**src/rtl/lowpass.sv**
```systemverilog
// Direct Form I biquad lowpass, 7 selectable cutoffs plus bypass, one sample per 3 clocks.
// Two shared 16x18 multipliers feed a 38-bit accumulator; the output is rounded, saturated and registered.
module lowpass #(
  parameter int FS   = 48000,
  parameter int CW   = 18,
  parameter int ACCW = 38
) (
  input  logic               clk_144,
  input  logic               reset_n,
  input  logic [2:0]         filter,
  input  logic signed [15:0] highpassIn,
  output logic signed [15:0] highpassOut
);
  localparam int PW = 16 + CW;
  // The coefficient table is only valid at 48 kHz; any other rate falls back to passthrough.
  localparam bit ROM_OK = (FS == 48000);
  localparam logic signed [ACCW-1:0] RND = ACCW'(32768);

  typedef enum logic [1:0] {PH0 = 2'd0, PH1 = 2'd1, PH2 = 2'd2} phase_t;
  phase_t r_phase, w_phase_nxt;

  logic signed [15:0]     r_x0, r_x1, r_x2, r_y1, r_y2;
  logic signed [CW-1:0]   r_b0, r_b1, r_a1, r_a2;
  logic                   r_bypass;
  logic signed [ACCW-1:0] r_acc;

  logic signed [CW-1:0]   w_rom_b0, w_rom_b1, w_rom_a1, w_rom_a2;
  logic signed [15:0]     w_ma_x, w_mb_x;
  logic signed [CW-1:0]   w_ma_c, w_mb_c;
  logic signed [PW-1:0]   w_pa, w_pb;
  logic signed [ACCW-1:0] w_pa_ext, w_pb_ext, w_acc_nxt, w_rnd, w_q;
  logic [ACCW-16:0]       w_top;
  logic signed [15:0]     w_y_sat, w_y;

  always_ff @(posedge clk_144) begin
    if (reset_n) r_phase <= PH0;
    else         r_phase <= w_phase_nxt;
  end

  always_comb begin
    w_phase_nxt = PH0;
    case (r_phase)
      PH0:     w_phase_nxt = PH1;
      PH1:     w_phase_nxt = PH2;
      default: w_phase_nxt = PH0;
    endcase
  end

  // RBJ Butterworth (Q=0.7071) coefficients in Q2.16; b2 equals b0 and is not stored.
  always_comb begin
    w_rom_b0 = '0;
    w_rom_b1 = '0;
    w_rom_a1 = '0;
    w_rom_a2 = '0;
    case (filter)
      3'd1: begin w_rom_b0 = CW'(257);   w_rom_b1 = CW'(513);   w_rom_a1 = CW'(-118970); w_rom_a2 = CW'(54461); end
      3'd2: begin w_rom_b0 = CW'(944);   w_rom_b1 = CW'(1888);  w_rom_a1 = CW'(-107020); w_rom_a2 = CW'(45259); end
      3'd3: begin w_rom_b0 = CW'(3243);  w_rom_b1 = CW'(6487);  w_rom_a1 = CW'(-83862);  w_rom_a2 = CW'(31299); end
      3'd4: begin w_rom_b0 = CW'(6398);  w_rom_b1 = CW'(12797); w_rom_a1 = CW'(-61788);  w_rom_a2 = CW'(21845); end
      3'd5: begin w_rom_b0 = CW'(10161); w_rom_b1 = CW'(20323); w_rom_a1 = CW'(-40646);  w_rom_a2 = CW'(15755); end
      3'd6: begin w_rom_b0 = CW'(19195); w_rom_b1 = CW'(38390); w_rom_a1 = CW'(0);       w_rom_a2 = CW'(11244); end
      3'd7: begin w_rom_b0 = CW'(30484); w_rom_b1 = CW'(60968); w_rom_a1 = CW'(40646);   w_rom_a2 = CW'(15755); end
      default: ;
    endcase
  end

  // Phase 0 uses the ROM directly since the latched set only becomes visible next cycle.
  always_comb begin
    w_ma_x = '0;
    w_ma_c = '0;
    w_mb_x = '0;
    w_mb_c = '0;
    case (r_phase)
      PH0: begin w_ma_x = highpassIn; w_ma_c = w_rom_b0; end
      PH1: begin w_ma_x = r_x1; w_ma_c = r_b1; w_mb_x = r_x2; w_mb_c = r_b0; end
      PH2: begin w_ma_x = r_y1; w_ma_c = r_a1; w_mb_x = r_y2; w_mb_c = r_a2; end
      default: ;
    endcase
  end

  assign w_pa     = PW'(w_ma_x) * PW'(w_ma_c);
  assign w_pb     = PW'(w_mb_x) * PW'(w_mb_c);
  assign w_pa_ext = {{(ACCW-PW){w_pa[PW-1]}}, w_pa};
  assign w_pb_ext = {{(ACCW-PW){w_pb[PW-1]}}, w_pb};

  always_comb begin
    w_acc_nxt = w_pa_ext;
    case (r_phase)
      PH0:     w_acc_nxt = w_pa_ext;
      PH1:     w_acc_nxt = r_acc + w_pa_ext + w_pb_ext;
      default: w_acc_nxt = r_acc - w_pa_ext - w_pb_ext;
    endcase
  end

  assign w_rnd   = w_acc_nxt + RND;
  assign w_q     = w_rnd >>> 16;
  assign w_top   = w_q[ACCW-1:15];
  assign w_y_sat = ((&w_top) || !(|w_top)) ? w_q[15:0]
                 : (w_q[ACCW-1] ? 16'sh8000 : 16'sh7fff);
  assign w_y     = r_bypass ? r_x0 : w_y_sat;

  always_ff @(posedge clk_144) begin
    if (reset_n) begin
      r_acc       <= '0;
      r_x0        <= '0;
      r_x1        <= '0;
      r_x2        <= '0;
      r_y1        <= '0;
      r_y2        <= '0;
      r_b0        <= '0;
      r_b1        <= '0;
      r_a1        <= '0;
      r_a2        <= '0;
      r_bypass    <= 1'b0;
      highpassOut <= '0;
    end else begin
      r_acc <= w_acc_nxt;
      case (r_phase)
        PH0: begin
          r_x0     <= highpassIn;
          r_b0     <= w_rom_b0;
          r_b1     <= w_rom_b1;
          r_a1     <= w_rom_a1;
          r_a2     <= w_rom_a2;
          r_bypass <= (filter == 3'd0) || !ROM_OK;
        end
        PH2: begin
          highpassOut <= w_y;
          r_x2        <= r_x1;
          r_x1        <= r_x0;
          r_y2        <= r_y1;
          r_y1        <= w_y;
        end
        default: ;
      endcase
    end
  end
endmodule

```
**config.mk**
```make
export PLATFORM = asap7
export DESIGN_NAME = lowpass
export DESIGN_NICKNAME = d
export VERILOG_FILES = /design/src/rtl/lowpass.sv
export SDC_FILE = /design/constraint.sdc
export NUM_CORES = 2
export LEC_CHECK = 0
export BUFFER_PORTS_ARGS = -buffer_cell BUFx2_ASAP7_75t_R
export CORE_MARGIN = 1
export CORE_UTILIZATION = 66
export CORNER = BC
export CTS_CLUSTER_DIAMETER = 15
export CTS_CLUSTER_SIZE = 14
export DETAILED_ROUTE_END_ITERATION = 16
export PLACE_DENSITY = 0.88
export SLEW_MARGIN = 30
export SYNTH_ARGS = -nofsm -noshare
export SYNTH_HDL_FRONTEND = slang
export SYNTH_SLANG_ARGS = --single-unit
```
**constraint.sdc**
```tcl
# times in ps, capacitances in fF
create_clock -name clk_144 -period 1665 [get_ports clk_144]
set_clock_uncertainty 15 [all_clocks]
set_input_delay 333 -clock clk_144 [delete_from_list [all_inputs] [get_ports clk_144]]
set_output_delay 333 -clock clk_144 [all_outputs]
set_load 2 [all_outputs]
```
==> flow_summary.toml <==
[routing]
via_per_inst = 7.80
routed_wl_mm = 10.4
postRouteAntennaNets = 0
drc = 0
firstDrtPassIters = 4
vias = 34600
wire_per_inst_um = 2.34
drt_iter0_drc = 831

[die]
core-area_sq_um = 736
boundaryPins = 37
die_h_um = 29.3
die_w_um = 29.3
num_rows = 100
dieArea_sq_um = 860
initial_core_util_pct = 66.9

[global_route]
busiest_layer = "M3"
grt_overflow_total = 0
m4_usage_pct = 3.00
grt_pass1_vias = 32600
grt_pass1_wl_mm = 16.4
grt.m3_usage_pct = 33.5
m2_usage_pct = 32.3
grt_max_degree = 87
track_usage_pct = 14.6

[critical_path]
crit_family = "adder cells"
cp-startpoint = "r_phase[1]"
cp.required_ps = 1697
startpoint_type = "flop"
worstSetupPathType = "reg2reg"
crit_buf_inv = 5
cp.depth = 49
r2r_start = "r_phase[1]"
r2r_cells = 49
cp-end-kind = "flop"
r2r_end = "r_y1[3]"
critPathMaxFanout = 81
crit_path_frequent_cell = "MAJx2"
critical-path-max-stage-delay_ps = 98
crit_end = "r_y1[3]"
critPathSlowestCell = "NAND2x2"
critPathArrivalTime_ps = 1661
reg2reg_slack_ps = 36

[synthesis]
synth_top_cell_area_share_pct = 20.4
synth-main-ff-cell = "DFFHQNx1"
syn_nets = 4827
synth_cell_types = 56
yosys_warnings = 1
netlist_area_sq_um = 493
synth_seq_cells = 163
yosysMostFrequentCell = "INVx1"
synth_top_area_cell = "FAx1"
avgSynthCellArea_sq_um = 0.114
synthArstFlopShare_pct = 0
ys_seq_area_share_pct = 9.65
yosys-top-cells-count = "874 x INVx1, 514 x AND2x2, 492 x FAx1"
synthCells = 4314
synthTopCellsByArea = "FAx1 20%, XNOR2x2 10%, DFFHQNx1 9.6%"

[clock_network]
cts_hold_buf = 0
clock_sinks = 163
cts_setup_buffers = 0
ctsLongestPathBuffers = 2
clk_latency_ps = 63
cts_tree = "built"
cts_made_buffers = 17
clk_pin_slew_ps = 12
cts-root-buf = "BUFx8"
htree_levels = 4
post_cts_resized = 0

[layout]
area_delta_synth_final_pct = 0.696
diodes = 0
num-nets-final = 4682
drive_above_1_share_pct = 39.4

[sta]
setup_viol = 0
rsz0062_at_grt = "no"
tightest_slew_ps = 211
report.final.hold_viol_count = 0
fin_crit_ps = 1629
final_max_slew_viol_count = 0
fin_crit_sh_pct = 97.9
max_freq_ghz = 0.614
relSlewSlack_pct = 34.1
tns_ps = 0

[placed_design]
dp.final_hpwl_mm = 8.12
finalWeightedCongestion = 0.616
port_buffers = 36

[status]
status = "completed"

[hold_path]
hold_path_class = "reg2reg"

[job]
timing.max_cap.violations = 0
-- placed cells by master (no fill, tap or decap), drive strengths merged, types with 94 or more instances in the layout --
| master | n |
|---|---|
| NAND2 | 307 |
| INV | 885 |
| OA21 | 94 |
| OA211 | 147 |
| XOR2 | 186 |
| AND2 | 514 |
| XNOR2 | 316 |
| AO21 | 139 |
| MAJ | 157 |
| FA | 492 |
| NOR2 | 139 |
| DFFHQN | 163 |
-- area by class of cell --
cell class,count,area (sq um)
Multi-Input combinational cell,3041,389
Fill cell,3470,240
Inverter,880,38.7
Clock buffer,24,7.23
Sequential cell,163,47.5
Timing Repair Buffer,66,5.66
Tap cell,251,7.32
Clock inverter,6,0.816
-- registers in the layout, summed over array words and instances (netlist names) --
register and count:
r_a1 15, r_a2 14, r_acc 38, r_b0 11, r_b1 2, r_bypass 1, r_phase 2, r_x0 16
r_x1 16, r_x2 16, r_y1 16, r_y2 16
-- cells by family after synthesis --
kind of cell             Yosys count  synth area share (%)
buffers and inverters           1110                  11.5
AO/OA/AOI/OAI                    622                  15.0
AND/OR/NAND/NOR                 1268                  23.0
flip-flops                       163                  9.65
XOR/XNOR                         502                  16.4
adder cells (fa/ha/maj)          649                  24.6
-- worst min path at each step --
| stage | slack [ps] | end | start | depth (start not counted) |
|---|---|---|---|---|
| floorplan | 24 | r_a1[8] | r_a1[8] | 1 |
| global placement | 25 | r_a1[8] | r_a1[8] | 1 |
| detailed placement | 25 | r_a1[8] | r_a1[8] | 1 |
| CTS | 26 | r_a1[8] | r_a1[8] | 1 |
| global route | 27 | r_a1[8] | r_a1[8] | 1 |
| finish | 26 | r_a1[8] | r_a1[8] | 1 |
-- metrics by stage --
step                utilization [%]  cell area [sq um]  setup slack, ps  hold WS (ps)  cells
floorplan                         -                493              163          23.7   4314
global placement               66.2                488             32.7          25.0   4400
detailed placement             66.2                488             16.4          25.1   4400
CTS                            67.3                496             75.4          25.6   4430
global route                   67.4                496            0.912          27.0   4431
finish                         67.4                496             35.6          26.0   4431
-- per-layer routing --
layer / vias up / wire length (um) / share of wire [%]
M4: 216 / 1440 / 14
M1: 12000 / - / -
M2: 19600 / 3000 / 29
M3: 2821 / 5740 / 55
M5: 6 / 177 / 1.7
M7: - / 0 / 0
M6: 0 / 6 / 0.058
Power is not shown: default switching activity piles up to over one toggle a cycle in this logic, so the estimate is an artifact.
